--- config.mk ---
export PLATFORM = asap7
export DESIGN_NAME = clk_div_prog
export DESIGN_NICKNAME = d
export VERILOG_FILES = /design/src/rtl/clk_div_pkg.sv /design/src/rtl/clk_div_core.sv /design/src/rtl/clk_div_prog.sv
export SDC_FILE = /design/constraint.sdc
export NUM_CORES = 1
export LEC_CHECK = 0
export BUFFER_PORTS_ARGS = -buffer_cell BUFx2_ASAP7_75t_R
export CELL_PAD_IN_SITES_DETAIL_PLACEMENT = 1
export CELL_PAD_IN_SITES_GLOBAL_PLACEMENT = 2
export CORE_ASPECT_RATIO = 1.75
export CORE_UTILIZATION = 36
export CORNER = BC
export CTS_CLUSTER_DIAMETER = 25
export DETAILED_ROUTE_END_ITERATION = 10
export GPL_TIMING_DRIVEN = 0
export HOLD_SLACK_MARGIN = 3.0
export MAX_ROUTING_LAYER = M5
export PLACE_DENSITY_LB_ADDON = 0.1
export SLEW_MARGIN = 40
export SYNTH_ARGS = -nofsm -noshare
export SYNTH_HDL_FRONTEND = slang
export SYNTH_SLANG_ARGS = --single-unit
--- constraint.sdc ---
# times in ps, capacitances in fF
create_clock -name clk -period 270 [get_ports clk]
set_input_delay 54 -clock clk [delete_from_list [all_inputs] [get_ports clk]]
set_output_delay 54 -clock clk [all_outputs]
set_load 1 [all_outputs]
--- src/rtl/clk_div_pkg.sv ---
// Shared types and constants for the programmable clock/baud divider.
// The default divisor gives 115200 baud from a 50 MHz clock.
package clk_div_pkg;

  localparam int DIV_MIN          = 2;
  localparam int DIV_BAUD_DEFAULT = 434;

  typedef enum logic {
    ST_IDLE = 1'b0,
    ST_RUN  = 1'b1
  } state_t;

endpackage

--- src/rtl/clk_div_core.sv ---
// Period counter for the divider plus the phase comparators that
// locate the rise, fall and mid-period points within one period.
module clk_div_core
  import clk_div_pkg::*;
#(
  parameter int WIDTH = 16
) (
  input  logic             clk,
  input  logic             rstn,
  input  logic             advance,
  input  logic [WIDTH-1:0] n,
  input  logic [WIDTH-1:0] h,
  input  logic [WIDTH-1:0] q,
  output logic             wrap,
  output logic             hi,
  output logic             at_zero,
  output logic             at_h,
  output logic             at_q
);

  logic [WIDTH-1:0] cnt_q;
  logic [WIDTH-1:0] cnt_d;
  logic [WIDTH-1:0] n_m1;

  assign n_m1    = n - WIDTH'(1);
  assign wrap    = (cnt_q == n_m1);
  assign hi      = (cnt_q < h);
  assign at_zero = (cnt_q == '0);
  assign at_h    = (cnt_q == h);
  assign at_q    = (cnt_q == q);

  // Anything other than a running cycle parks the counter at zero, so a
  // restart is always phase-aligned to enable.
  always_comb begin
    cnt_d = '0;
    if (advance) begin
      cnt_d = wrap ? '0 : cnt_q + WIDTH'(1);
    end
  end

  always_ff @(posedge clk) begin
    if (!rstn) begin
      cnt_q <= '0;
    end else begin
      cnt_q <= cnt_d;
    end
  end

endmodule

--- src/rtl/clk_div_prog.sv ---
// Runtime-programmable clock divider: divisor handshake with a one-entry
// pending register applied only on period boundaries, run/idle FSM, strobes.
module clk_div_prog
  import clk_div_pkg::*;
#(
  parameter int WIDTH     = 16,
  parameter int DIV_RESET = DIV_BAUD_DEFAULT
) (
  input  logic             clk,
  input  logic             rstn,
  input  logic             enable,
  input  logic [WIDTH-1:0] div_in,
  input  logic             div_valid,
  output logic             div_ready,
  output logic [WIDTH-1:0] div_active,
  output logic             new_clk,
  output logic             rise_pulse,
  output logic             fall_pulse,
  output logic             mid_pulse
);

  localparam logic [WIDTH-1:0] DIV_RST_V = WIDTH'(DIV_RESET);
  localparam logic [WIDTH-1:0] H_RST     = DIV_RST_V - (DIV_RST_V >> 1);
  localparam logic [WIDTH-1:0] Q_RST     = DIV_RST_V >> 2;
  localparam logic [WIDTH-1:0] MIN_V     = WIDTH'(DIV_MIN);

  state_t           state_q, state_d;
  logic [WIDTH-1:0] div_active_q, div_active_d;
  logic [WIDTH-1:0] h_q, h_d;
  logic [WIDTH-1:0] q_q, q_d;
  logic [WIDTH-1:0] pend_q, pend_d;
  logic             pend_valid_q, pend_valid_d;
  logic             div_ready_q, div_ready_d;
  logic             new_clk_q, new_clk_d;
  logic             rise_q, rise_d;
  logic             fall_q, fall_d;
  logic             mid_q, mid_d;

  logic advance;
  logic wrap, hi, at_zero, at_h, at_q;
  logic accept, apply;

  assign advance = (state_q == ST_RUN) && enable;
  assign accept  = div_valid && div_ready_q;
  assign apply   = pend_valid_q && ((state_q == ST_IDLE) || (advance && wrap));

  clk_div_core #(
    .WIDTH(WIDTH)
  ) u_core (
    .clk    (clk),
    .rstn   (rstn),
    .advance(advance),
    .n      (div_active_q),
    .h      (h_q),
    .q      (q_q),
    .wrap   (wrap),
    .hi     (hi),
    .at_zero(at_zero),
    .at_h   (at_h),
    .at_q   (at_q)
  );

  always_comb begin
    state_d      = state_q;
    div_active_d = div_active_q;
    h_d          = h_q;
    q_d          = q_q;
    pend_d       = pend_q;
    pend_valid_d = pend_valid_q;
    new_clk_d    = 1'b0;
    rise_d       = 1'b0;
    fall_d       = 1'b0;
    mid_d        = 1'b0;

    // accept needs an empty pending slot, so it never coincides with apply.
    if (accept) begin
      pend_d       = (div_in < MIN_V) ? MIN_V : div_in;
      pend_valid_d = 1'b1;
    end else if (apply) begin
      pend_valid_d = 1'b0;
    end

    if (apply) begin
      div_active_d = pend_q;
      h_d          = pend_q - (pend_q >> 1);
      q_d          = pend_q >> 2;
    end

    div_ready_d = !pend_valid_d;

    case (state_q)
      ST_IDLE: begin
        if (enable) state_d = ST_RUN;
      end
      ST_RUN: begin
        if (enable) begin
          new_clk_d = hi;
          rise_d    = at_zero;
          fall_d    = at_h;
          mid_d     = at_q;
        end else begin
          state_d = ST_IDLE;
          fall_d  = new_clk_q;
        end
      end
      default: state_d = ST_IDLE;
    endcase
  end

  always_ff @(posedge clk) begin
    if (!rstn) begin
      state_q      <= ST_IDLE;
      div_active_q <= DIV_RST_V;
      h_q          <= H_RST;
      q_q          <= Q_RST;
      pend_q       <= '0;
      pend_valid_q <= 1'b0;
      div_ready_q  <= 1'b1;
      new_clk_q    <= 1'b0;
      rise_q       <= 1'b0;
      fall_q       <= 1'b0;
      mid_q        <= 1'b0;
    end else begin
      state_q      <= state_d;
      div_active_q <= div_active_d;
      h_q          <= h_d;
      q_q          <= q_d;
      pend_q       <= pend_d;
      pend_valid_q <= pend_valid_d;
      div_ready_q  <= div_ready_d;
      new_clk_q    <= new_clk_d;
      rise_q       <= rise_d;
      fall_q       <= fall_d;
      mid_q        <= mid_d;
    end
  end

  assign div_ready  = div_ready_q;
  assign div_active = div_active_q;
  assign new_clk    = new_clk_q;
  assign rise_pulse = rise_q;
  assign fall_pulse = fall_q;
  assign mid_pulse  = mid_q;

endmodule

--- asap7_excerpts/config.mk ---
# Some lines of asap7/config.mk
# A value set with ?= is a default, which the design's own settings replace.
export DONT_USE_CELLS          = *x1p*_ASAP7* *xp*_ASAP7*
export DONT_USE_CELLS          += SDF* ICG*
export PLACE_DENSITY ?= 0.60
export MIN_ROUTING_LAYER       ?= M2
export MIN_CLK_ROUTING_LAYER   ?= M4
export MAX_ROUTING_LAYER       ?= M7
--- asap7_excerpts/tech.lef ---
# Some lines of asap7/lef/asap7_tech_1x_201209.lef
LAYER M2
  TYPE ROUTING ;
  DIRECTION HORIZONTAL ;
  WIDTH 0.018 ;
  PITCH 0.045 0.036 ;
END M2
LAYER M3
  TYPE ROUTING ;
  DIRECTION VERTICAL ;
  PITCH 0.036 ;
  WIDTH 0.018 ;
END M3
LAYER M4
  TYPE ROUTING ;
  DIRECTION HORIZONTAL ;
  PITCH 0.048 ;
  WIDTH 0.024 ;
END M4
LAYER M5
  TYPE ROUTING ;
  DIRECTION VERTICAL ;
  PITCH 0.048 ;
  WIDTH 0.024 ;
END M5
LAYER M6
  TYPE ROUTING ;
  DIRECTION HORIZONTAL ;
  PITCH 0.064 ;
  WIDTH 0.032 ;
END M6
LAYER M7
  TYPE ROUTING ;
  DIRECTION VERTICAL ;
  PITCH 0.064 ;
  WIDTH 0.032 ;
  TYPE ROUTING ;
  DIRECTION VERTICAL ;
END M7
# Some lines of asap7/lef/asap7sc7p5t_28_R_1x_220121a.lef
SITE asap7sc7p5t
  CLASS CORE ;
  SIZE 0.054 BY 0.270 ;
END asap7sc7p5t
--- asap7_excerpts/setRC.tcl ---
# Some lines of asap7/setRC.tcl
# Resistance in kohm and capacitance in fF, per um of wire. Final timing uses extracted values instead.
set_layer_rc -layer M2 -resistance 4.62311E-02 -capacitance 1.84542E-01
set_layer_rc -layer M3 -resistance 3.63251E-02 -capacitance 1.53955E-01
set_layer_rc -layer M4 -resistance 2.03083E-02 -capacitance 1.89434E-01
set_layer_rc -layer M5 -resistance 1.93005E-02 -capacitance 1.71593E-01
set_layer_rc -layer M6 -resistance 1.18619E-02 -capacitance 1.76146E-01
set_layer_rc -layer M7 -resistance 1.25311E-02 -capacitance 1.47030E-01
set_wire_rc -signal -resistance 3.23151E-02 -capacitance 1.73323E-01
set_wire_rc -clock -resistance 5.13971E-02 -capacitance 1.44549E-01
--- asap7_excerpts/cells.lib ---
/* An excerpt, not the whole library; the values are those that the flow read. Cells: for some kinds
   of gate, the type with the most total area after synthesis. It also covers part of the worst
   setup path after synthesis. Some of that path's arcs have their delay table, with only the index
   points near the path's slews and loads. Where several tables fit an arc's edges, the slowest sets
   its delay; tables that set no delay on this path are left out. Further tables are examples, with
   their first few index points only. All files have the units and conditions of the first.
   Everything else is left out. */
/* asap7/lib/NLDM/asap7sc7p5t_INVBUF_RVT_FF_nldm_220122.lib.gz */
library (asap7sc7p5t_INVBUF_RVT_FF_nldm_211120) {
  delay_model : table_lookup;
  capacitive_load_unit (1,ff);
  leakage_power_unit : "1pW";
  time_unit : "1ps";
  voltage_unit : "1V";
  input_threshold_pct_fall : 50;
  input_threshold_pct_rise : 50;
  nom_temperature : 0;
  nom_voltage : 0.77;
  output_threshold_pct_fall : 50;
  output_threshold_pct_rise : 50;
  slew_lower_threshold_pct_fall : 10;
  slew_lower_threshold_pct_rise : 10;
  slew_upper_threshold_pct_fall : 90;
  slew_upper_threshold_pct_rise : 90;
  operating_conditions (PVT_0P77V_0C) {
    process : 1;
    temperature : 0;
    voltage : 0.77;
  }
  lu_table_template (delay_template_7x7_x1) {
    variable_1 : input_net_transition;
    variable_2 : total_output_net_capacitance;
  }
  cell (BUFx2_ASAP7_75t_R) {
    area : 0.0729;
    pin (Y) {
      direction : output;
      function : "A";
      timing () {
        related_pin : "A";
        timing_sense : positive_unate;
        timing_type : combinational;
        cell_rise (delay_template_7x7_x1) {
          index_1 ("5, 10, 20");
          index_2 ("5.76, 11.52");
          values ( \
            "19.2469, 27.0069", \
            "20.7855, 28.5441", \
            "23.4934, 31.2509" \
          );
        }
      }
    }
    pin (A) {
      direction : input;
      capacitance : 0.577042;
    }
  }
}
/* asap7/lib/NLDM/asap7sc7p5t_OA_RVT_FF_nldm_211120.lib.gz */
library (asap7sc7p5t_OA_RVT_FF_nldm_211120) {
  lu_table_template (delay_template_7x7_x1) {
    variable_1 : input_net_transition;
    variable_2 : total_output_net_capacitance;
  }
  power_lut_template (power_template_7x7_x1) {
    variable_1 : input_transition_time;
    variable_2 : total_output_net_capacitance;
  }
  cell (OA211x2_ASAP7_75t_R) {
    area : 0.11664;
    leakage_power () {
      value : 109.87;
    }
    pin (Y) {
      direction : output;
      function : "(A1 * B * C) + (A2 * B * C)";
      internal_power () {
        related_pin : "C";
        when : "(!A1 * A2 * B)";
        rise_power (power_template_7x7_x1) {
          index_1 ("5, 10, 20");
          index_2 ("1.44, 2.88");
          values ( \
            "0.241871, 0.248194", \
            "0.239628, 0.245737", \
            "0.236844, 0.242005" \
          );
        }
      }
    }
    pin (A1) {
      direction : input;
      capacitance : 0.541166;
    }
    pin (A2) {
      direction : input;
      capacitance : 0.570419;
    }
    pin (B) {
      direction : input;
      capacitance : 0.437017;
    }
    pin (C) {
      direction : input;
      capacitance : 0.447261;
    }
  }
  cell (OAI21x1_ASAP7_75t_R) {
    area : 0.11664;
    pin (Y) {
      direction : output;
      function : "(!A1 * !A2) + (!B)";
      timing () {
        related_pin : "A2";
        timing_sense : negative_unate;
        timing_type : combinational;
        cell_rise (delay_template_7x7_x1) {
          index_1 ("10, 20, 40");
          index_2 ("2.88, 5.76");
          values ( \
            "14.4116, 21.754", \
            "16.8088, 24.1873", \
            "20.5735, 28.794" \
          );
        }
      }
    }
    pin (A1) {
      direction : input;
      capacitance : 1.23921;
    }
    pin (A2) {
      direction : input;
      capacitance : 1.07892;
    }
    pin (B) {
      direction : input;
      capacitance : 1.37889;
    }
  }
}
/* asap7/lib/NLDM/asap7sc7p5t_SIMPLE_RVT_FF_nldm_211120.lib.gz */
library (asap7sc7p5t_SIMPLE_RVT_FF_nldm_250407) {
  lu_table_template (delay_template_7x7) {
    variable_1 : input_net_transition;
    variable_2 : total_output_net_capacitance;
  }
  cell (AND2x2_ASAP7_75t_R) {
    area : 0.08748;
    cell_leakage_power : 91.3895;
    leakage_power () {
      value : 91.3895;
    }
    pin (Y) {
      direction : output;
      function : "(A * B)";
    }
    pin (A) {
      direction : input;
      capacitance : 0.565527;
    }
    pin (B) {
      direction : input;
      capacitance : 0.577011;
    }
  }
  cell (AND4x1_ASAP7_75t_R) {
    area : 0.10206;
    pin (Y) {
      direction : output;
      function : "(A * B * C * D)";
      timing () {
        related_pin : "B";
        timing_sense : positive_unate;
        timing_type : combinational;
        cell_rise (delay_template_7x7) {
          index_1 ("20, 40");
          index_2 ("0.72, 1.44, 2.88, 5.76");
          values ( \
            "23.2168, 26.0965, 30.9288, 39.3194", \
            "26.3191, 29.2817, 34.2178, 42.7747" \
          );
        }
      }
    }
    pin (A) {
      direction : input;
      capacitance : 0.65759;
    }
    pin (B) {
      direction : input;
      capacitance : 0.613859;
    }
    pin (C) {
      direction : input;
      capacitance : 0.612111;
    }
    pin (D) {
      direction : input;
      capacitance : 0.630056;
    }
  }
  cell (NAND2x1_ASAP7_75t_R) {
    area : 0.08748;
    cell_leakage_power : 73.0228;
    leakage_power () {
      value : 73.0228;
    }
    pin (Y) {
      direction : output;
      function : "(!A) + (!B)";
    }
    pin (A) {
      direction : input;
      capacitance : 1.07898;
    }
    pin (B) {
      direction : input;
      capacitance : 1.08055;
    }
  }
  cell (OR3x1_ASAP7_75t_R) {
    area : 0.08748;
    pin (Y) {
      direction : output;
      function : "(A) + (B) + (C)";
      timing () {
        related_pin : "B";
        timing_sense : positive_unate;
        timing_type : combinational;
        cell_fall (delay_template_7x7) {
          index_1 ("5, 10");
          index_2 ("0.72, 1.44, 2.88");
          values ( \
            "19.2169, 21.7814, 26.0397", \
            "20.2748, 22.8326, 27.0857" \
          );
        }
      }
    }
    pin (A) {
      direction : input;
      capacitance : 0.653695;
    }
    pin (B) {
      direction : input;
      capacitance : 0.613187;
    }
    pin (C) {
      direction : input;
      capacitance : 0.646268;
    }
  }
  cell (XNOR2x2_ASAP7_75t_R) {
    area : 0.16038;
    pin (Y) {
      direction : output;
      function : "(A * B) + (!A * !B)";
      timing () {
        related_pin : "B";
        timing_sense : negative_unate;
        timing_type : combinational;
        when : "!A";
        cell_fall (delay_template_7x7) {
          index_1 ("10, 20");
          index_2 ("1.44, 2.88, 5.76");
          values ( \
            "25.7601, 28.3497, 32.6001", \
            "27.6704, 30.2613, 34.5213" \
          );
        }
      }
    }
    pin (A) {
      direction : input;
      capacitance : 1.08224;
    }
    pin (B) {
      direction : input;
      capacitance : 1.01434;
    }
  }
  cell (XOR2x2_ASAP7_75t_R) {
    area : 0.16038;
    cell_leakage_power : 157.72;
    leakage_power () {
      value : 157.72;
    }
    pin (Y) {
      direction : output;
      function : "(A * !B) + (!A * B)";
    }
    pin (A) {
      direction : input;
      capacitance : 0.995826;
    }
    pin (B) {
      direction : input;
      capacitance : 1.08174;
    }
  }
}
/* asap7/lib/NLDM/asap7sc7p5t_SEQ_RVT_FF_nldm_220123.lib */
library (asap7sc7p5t_SEQ_RVT_FF_nldm_220123) {
  lu_table_template (delay_template_7x7) {
    variable_1 : input_net_transition;
    variable_2 : total_output_net_capacitance;
  }
  power_lut_template (passive_power_template_7x1) {
    variable_1 : input_transition_time;
  }
  cell (DFFHQNx1_ASAP7_75t_R) {
    area : 0.2916;
    leakage_power () {
      value : 150.698;
    }
    pin (QN) {
      direction : output;
      function : "IQN";
      timing () {
        related_pin : "CLK";
        timing_sense : non_unate;
        timing_type : rising_edge;
        cell_rise (delay_template_7x7) {
          index_1 ("5, 10");
          index_2 ("0.72, 1.44");
          values ( \
            "33.7549, 37.0862", \
            "35.3278, 38.6193" \
          );
        }
      }
    }
    pin (CLK) {
      direction : input;
      capacitance : 0.52201;
      internal_power () {
        when : "(!D * !QN)";
        fall_power (passive_power_template_7x1) {
          index_1 ("5, 10, 20");
          values ( \
            "0.729938, 0.724046, 0.718802" \
          );
        }
      }
    }
    pin (D) {
      direction : input;
      capacitance : 0.62135;
    }
    ff (IQN,IQNN) {
      clocked_on : "CLK";
      next_state : "!D";
    }
  }
}
# --- After elaboration in Yosys (flattened, before gate mapping) ---
# Cells that the tools add are included.
# Widths: inputs -> output; s select.
classes:
  div_mod_pow: 0
  magnitude_cmp: 2
  n_eq_ne: 3
  bitwise_logic: 3
  reduce_logical: 10
  n_mul: 0
  shifts: 0
  n_mux: 5
  n_addsub: 3
op_table:
  columns: ["cell", "count"]
  rows:
  - ["$eq 16x16->1", 2]
  - ["$add 16x1->16 const B", 1]
  - ["$eq 16x14->1", 1]
  - ["$logic_not 16->1", 1]
  - ["$lt 16x16->1", 1]
  - ["$lt 16x2->1 const B", 1]
  - ["$mux 16", 1]
  - ["$sub 16x1->16 const B", 1]
  - ["$sub 16x15->16", 1]
  - ["$logic_and 1x1->1", 4]
  - ["$mux 1", 4]
  - ["$not 1->1", 3]
  - ["$reduce_and 3->1", 1]
  - ["$reduce_or 3->1", 1]
  - ["$reduce_and 2->1", 1]
  - ["$logic_not 1->1", 1]
  - ["$logic_or 1x1->1", 1]
word_totals:
  rom_bits: 0
  word_cells: 38
  mem_count: 0
  ram_bits: 0
  register_bits: 85
  inputBits: 20
  latch_bits: 0
  output_inout_bits: 21

# --- Depth between registers and ports, before layout ---
depth:
  depth_word: 8
  mapped_depth: 9
  mapped_depth_nobuf: 7

# --- By module ---
# From an unflattened synthesis, not the netlist that was laid out.
hier_totals:
  cells_unflattened: 527
  hier_area_um2: 67.126
modules_own_cells:
  columns: ["module", "area_per_inst_um2", "instances", "seq_area_each_um2", "cells_per_inst"]
  rows:
  - ["clk_div_prog", 38.375, 1, 16.038, 302]
  - ["clk_div_core", 28.752, 1, 4.666, 225]

# --- Worst setup path after synthesis ---
# OpenSTA, ideal clock, no wires.
synth_path:
  path_type: "flip-flop to flip-flop"
  startpoint: "reg div_active_q[4] (netlist: div_active[4])"
  endpoint: "reg div_active_q[10] (netlist: div_active[10])"
  t_arrival_ps: 264.7
  required_time_ps: 255.0
  n_path_buf: 2
  setup_ps: 15.0
  path_stages_with_launch: 10
  synth_period_minus_slack_ps: 279.7
  slack_ps: -9.7
  cell_sequence: "DFFHQNx1 > BUFx2 > AND4x1 > AND4x1 > XNOR2x2 > OR3x1 > OR5x2 > OAI21x1 > BUFx6f > AO21x2"
synth_between:
  elab_chain_cells: 5
synth_lines:
  columns: ["element", "line_no", "source"]
  rows:
  - ["from (decl)", "clk_div_prog.sv:28", "logic [WIDTH-1:0] div_active_q, div_active_d;"]
  - ["from (signal assigned)", "clk_div_prog.sv:125", "div_active_q <= div_active_d;"]
  - ["$sub 16x1->16", "clk_div_core.sv:25", "assign n_m1 = n - WIDTH'(1);"]
  - ["$eq 16x16->1", "clk_div_core.sv:26", "assign wrap = (cnt_q == n_m1);"]
  - ["$logic_and 1x1->1", "clk_div_prog.sv:45", "assign apply = pend_valid_q && ((state_q == ST_IDLE) || (advance && wrap));"]
  - ["$logic_or 1x1->1", "clk_div_prog.sv:45", null]
  - ["$logic_and 1x1->1", "clk_div_prog.sv:45", null]
# Every way passes these cells.
# A chain may end at the register's enable or synchronous reset.

# --- Worst setup path after layout ---
layout_path:
  startpoint: "reg div_active_q[1] (netlist: div_active[1])"
  endpoint: "reg h_q[6]"
layout_between:
  elab_chain_cells: 5
layout_lines:
  columns: ["element", "line_no", "source"]
  rows:
  - ["$sub 16x1->16", "clk_div_core.sv:25", null]
  - ["$eq 16x16->1", "clk_div_core.sv:26", null]
  - ["$logic_and 1x1->1", "clk_div_prog.sv:45", null]
  - ["$logic_or 1x1->1", "clk_div_prog.sv:45", null]
  - ["$logic_and 1x1->1", "clk_div_prog.sv:45", null]
  - ["to (signal assigned)", "clk_div_prog.sv:114", "h_q <= H_RST;"]
  - ["to (signal assigned)", "clk_div_prog.sv:126", "h_q <= h_d;"]
  - ["to (decl)", "clk_div_prog.sv:29", "logic [WIDTH-1:0] h_q, h_d;"]
# Every way passes these cells.

# --- Use of the excerpt's cells after synthesis ---
synth_cell_usage:
  columns: ["cell_type", "count", "area_um2"]
  rows:
  - ["DFFHQNx1", 71, 20.704]
  - ["OA211x2", 50, 5.832]
  - ["AND2x2", 61, 5.336]
  - ["XOR2x2", 29, 4.651]
  - ["NAND2x1", 33, 2.887]
  - ["XNOR2x2", 18, 2.887]
  - ["BUFx2", 38, 2.770]
  - ["OR3x1", 14, 1.225]
  - ["AND4x1", 10, 1.021]
  - ["OAI21x1", 8, 0.933]
  - ["types not in the excerpt (25)", 224, 20.266]
  - ["total", 556, 68.511]

# --- Cell delays on the worst setup path before layout ---
# OpenSTA, ideal clock, no wires.
synth_path_start:
  path_type: "flip-flop to flip-flop"
  launch_clk_at_ps: 0.0
synth_path_arcs:
  columns: ["cell_type", "arc", "edges", "input_slew_ps", "output_load_fF", "cell_delay_ps"]
  rows:
  - ["DFFHQNx1", "CLK to QN", "rise to rise", 0.0, 0.58, 31.5]
  - ["BUFx2", "A to Y", "rise to rise", 11.7, 6.61, 22.4]
  - ["AND4x1", "B to Y", "rise to rise", 22.5, 4.09, 34.9]
  - ["AND4x1", "B to Y", "rise to rise", 30.2, 1.01, 26.0]
  - ["XNOR2x2", "B to Y", "rise to fall", 12.6, 0.61, 24.8]
  - ["OR3x1", "B to Y", "fall to fall", 6.5, 1.14, 21.0]
  - ["OR5x2", "B to Y", "fall to fall", 10.7, 5.57, 44.9]
  - ["OAI21x1", "A2 to Y", "fall to rise", 25.2, 5.24, 24.0]
  - ["BUFx6f", "A to Y", "rise to rise", 39.5, 6.20, 20.7]
  - ["AO21x2", "A1 to Y", "rise to rise", 10.5, 0.62, 14.6]
synth_path_end:
  t_arrival_ps: 264.7
  required_time_ps: 255.0
  slack_ps: -9.7

==> metrics <==
status=complete, but fails checks; failing checks=setup timing; FF-to-FF path depth=12; ys flop type=DFFHQNx1; PD cells=between 10000 and 15000 mW/mm2; final setup vio count=42; Setup Slack @ Placement=-30.6 ps; syn nets=approximately 580; Max stage delay cell, worst path=OR4x2; adder-cell share of the synthesized area=under 10%; Distinct cells, synth=35; Post-Route WL=1880 um; skew final=approximately 3.2 ps; hold crit path type=primary input to flop; critical path's most frequent cell=BUFx6f; Pre-antenna DRT Iters=4; Chip Width=between 10 and 15 um; Hold WS=23.3 ps; non-filler cells, final=~770; sequential power share=roughly 49%; fin crit period=285 ps; max-slew violation count=0; Initial Util=between 30% and 40%; clock slew at the register clock pins of the worst setup and hold paths=about 17 ps; Clock Latency Late Sink=around 49 ps; worst setup path start=div_active[1]; total track usage=roughly an eighth; most frequent cells in the layout=71 x BUFx2, 66 x DFFHQNx1, 61 x INVx1; fin worst setup slack=-15.3 ps; CTS buffer count=9; Overflow after GRT=0; M2 usage=between 10% and 20%; CTS Buffer Depth=2; IO Port Bufs=39; GRT busiest layer=M3; Comb power frac=19.8%; GR Layer Usage M3=23.5%; Sw Pwr=about 250 uW; combinational family with the most area after synthesis=simple AND/OR/NAND/NOR gates; Synth async-reset ratio=0%; I/O pin total=approximately 40; 1st-iter DRT viols=81; vias in the first global route=~5k; Compound-Gate Fraction of Synth Area=21.2%; Leak Pwr=about 60 nW; Remaining DRCs=0; # H-tree levels=3; M4 Track Usage GR=~1.5%; synthesized flop and latch total=71; simple logic cell fraction of the synthesized area=between 20% and 30%; Crit. End Element=flop; diode count=0; area grow syn2layout=19.0%; CP Max Fanout=7; largest net degree at the start of global routing=12; Via density=between 6 and 7; CP peak stage delay=between 40 and 50 ps; Site Rows=67; # hold bufs at CTS=0; Die Span Y=a little over 20 um; CTS tree=built; Seq/Total Area, Yosys=30.2%; Worst EP required=between 300 and 400 ps; critical path type=flop to flop; Slew Limit Headroom=76.6%; startpoint types=flop; clock power share=a little under a third; Synth Cell Area=68.5 um2; Internal=651 uW; CTS Sinks=71; share of cells above drive strength 1=a little over half; Pwr Total=approximately 900 uW; # Max-Cap Violations=0; via count=roughly 5.1k; placed insts=approximately 730; Syn. warnings=1; R2R Path End=h_q[6]; M3 WL post-DR=~1100 um; Die ar.=~250 um2; first-pass GRT wire length=around 2800 um; crit path capture=h_q[6]; RR Startpoint=div_active[1]; dpl hpwl=about 1400 um; commonest non-fill, non-tap cell in the layout=BUFx2; register-to-register setup slack=-15 ps; ANT nets after route=0; GPL Wtd Cong=0.587; f_max=between 3000 and 4000 MHz; data arrival time of the worst path=325 ps; crit share post-route=106%; Setup TNS Final=-435 ps; final hold violation count=0; Synth Area per Inst=about 0.12 um2; XOR/XNOR Fraction of Synth Area=11.0%; wire per inst=2.43 um; unrepaired setup endpoints after global routing=yes; M2 wire length=between 600 and 700 um; VDD IR-drop max=3600 uV; M4 WL=approximately 57 um; crit-path cells=BUFx6f -> AND4x2 -> BUFx6f -> BUFx6f -> NOR2x2 -> AO221x1 -> OA211x2 -> OR4x2 -> BUFx6f -> BUFx12f -> OA211x2 -> AOI21x1; switching share of power=27.5%; cells after synthesis=~560; root buffer cell=BUFx4; Core Area=between 150 and 200 um2; Final nets=654; Slew @ Worst Pin=approximately 75 ps
[per-layer routing]
layer | vias to the layer above | share of wire, %
M1 | 2064 | -
M2 | 2884 | 34
M5 | 0 | 2.1
M4 | 33 | 3.0
M7 | - | 0
M6 | 0 | 0
M3 | 150 | 60
[metrics by stage]
stage	instance area, um2	utilization [%]
2_1_floorplan	68.8	-
3_3_place_gp	75.5	40.3
3_5_place_dp	75.5	40.3
4_1_cts	81.5	43.5
5_1_grt	81.5	43.5
6_report	81.5	43.5
[state kept, by name, summed over array words and instances, names as in the netlist]
name,count
fall_pulse,1
div_ready,1
h_q,16
pend_q,16
state_q,1
rise_pulse,1
u_core.cnt_q,16
mid_pulse,1
div_active,16
new_clk,1
pend_valid_q,1
[worst min path at each step]
| stage | start | end | slack (ps) | depth (start not counted) |
|---|---|---|---|---|
| floorplan | new_clk | fall_pulse | 45 | 2 |
| global placement | pend_valid_q | pend_valid_q | 47 | 2 |
| detailed placement | pend_valid_q | pend_valid_q | 48 | 2 |
| CTS | div_in[1] | pend_q[1] | 21 | 3 |
| global route | div_in[1] | pend_q[1] | 22 | 3 |
| finish | div_in[1] | pend_q[1] | 23 | 3 |
[power groups by stage]
stage          logic [mW]  clock network, mW  registers [mW]
3_5_place_dp        0.161                  0           0.451
5_1_grt             0.185              0.298           0.437
2_1_floorplan       0.132                  0           0.448
6_report            0.178              0.284           0.436
4_1_cts             0.180              0.288           0.436
3_3_place_gp        0.160                  0           0.451
[worst max-delay path, delay by kind of cell (launching register included)]
| kind | cells | cell delay (ps) |
|---|---|---|
| compound gates | 4 | 77 |
| flops | 1 | 40 |
| simple gates | 3 | 76 |
| buf+inv | 5 | 77 |
[layout make-up]
type	instances	area [um2]
buffer	43	4.08
clock buffer	14	1.53
clock inverter	2	0.146
fill	1237	106
inverter	61	2.67
multi-input combinational	379	42.3
sequential	71	20.8
tap	134	3.91
timing repair buffer	69	6.11
[timing repair]
item | 4_1_cts | 5_1_grt
cloned | 6 | 0
pin swaps | 21 | 12
setup buffers | 23 | 1
resized for setup | 43 | 2
setup endpoints to repair | 44 | 44
[cells in the mapped netlist (8+ instances only)]
cell / n / share of area, %
AND4x1: 10 / 1.5
INVx1: 61 / 3.9
AO21x2: 20 / 3.0
OR2x2: 9 / 1.1
XOR2x2: 29 / 6.8
AND2x2: 61 / 7.8
NOR2x1: 12 / 1.5
BUFx2: 38 / 4.0
AO21x1: 13 / 1.7
OA211x2: 50 / 8.5
AND3x1: 26 / 3.3
AOI21x1: 11 / 1.9
XNOR2x2: 18 / 4.2
OAI21x1: 8 / 1.4
OR4x1: 17 / 2.5
MAJx2: 8 / 1.5
DFFHQNx1: 71 / 30
NAND2x1: 33 / 4.2
OR3x1: 14 / 1.8
[kinds of logic after synthesis]
| logic type | count (synthesis) |
|---|---|
| AND/OR/NAND/NOR | 198 |
| AO/OA/AOI/OAI | 126 |
| buffers and inverters | 106 |
| flip-flops | 71 |
| XOR/XNOR | 47 |
| adder cells (fa/ha/maj) | 8 |
Power figures use the tool's default switching activity.
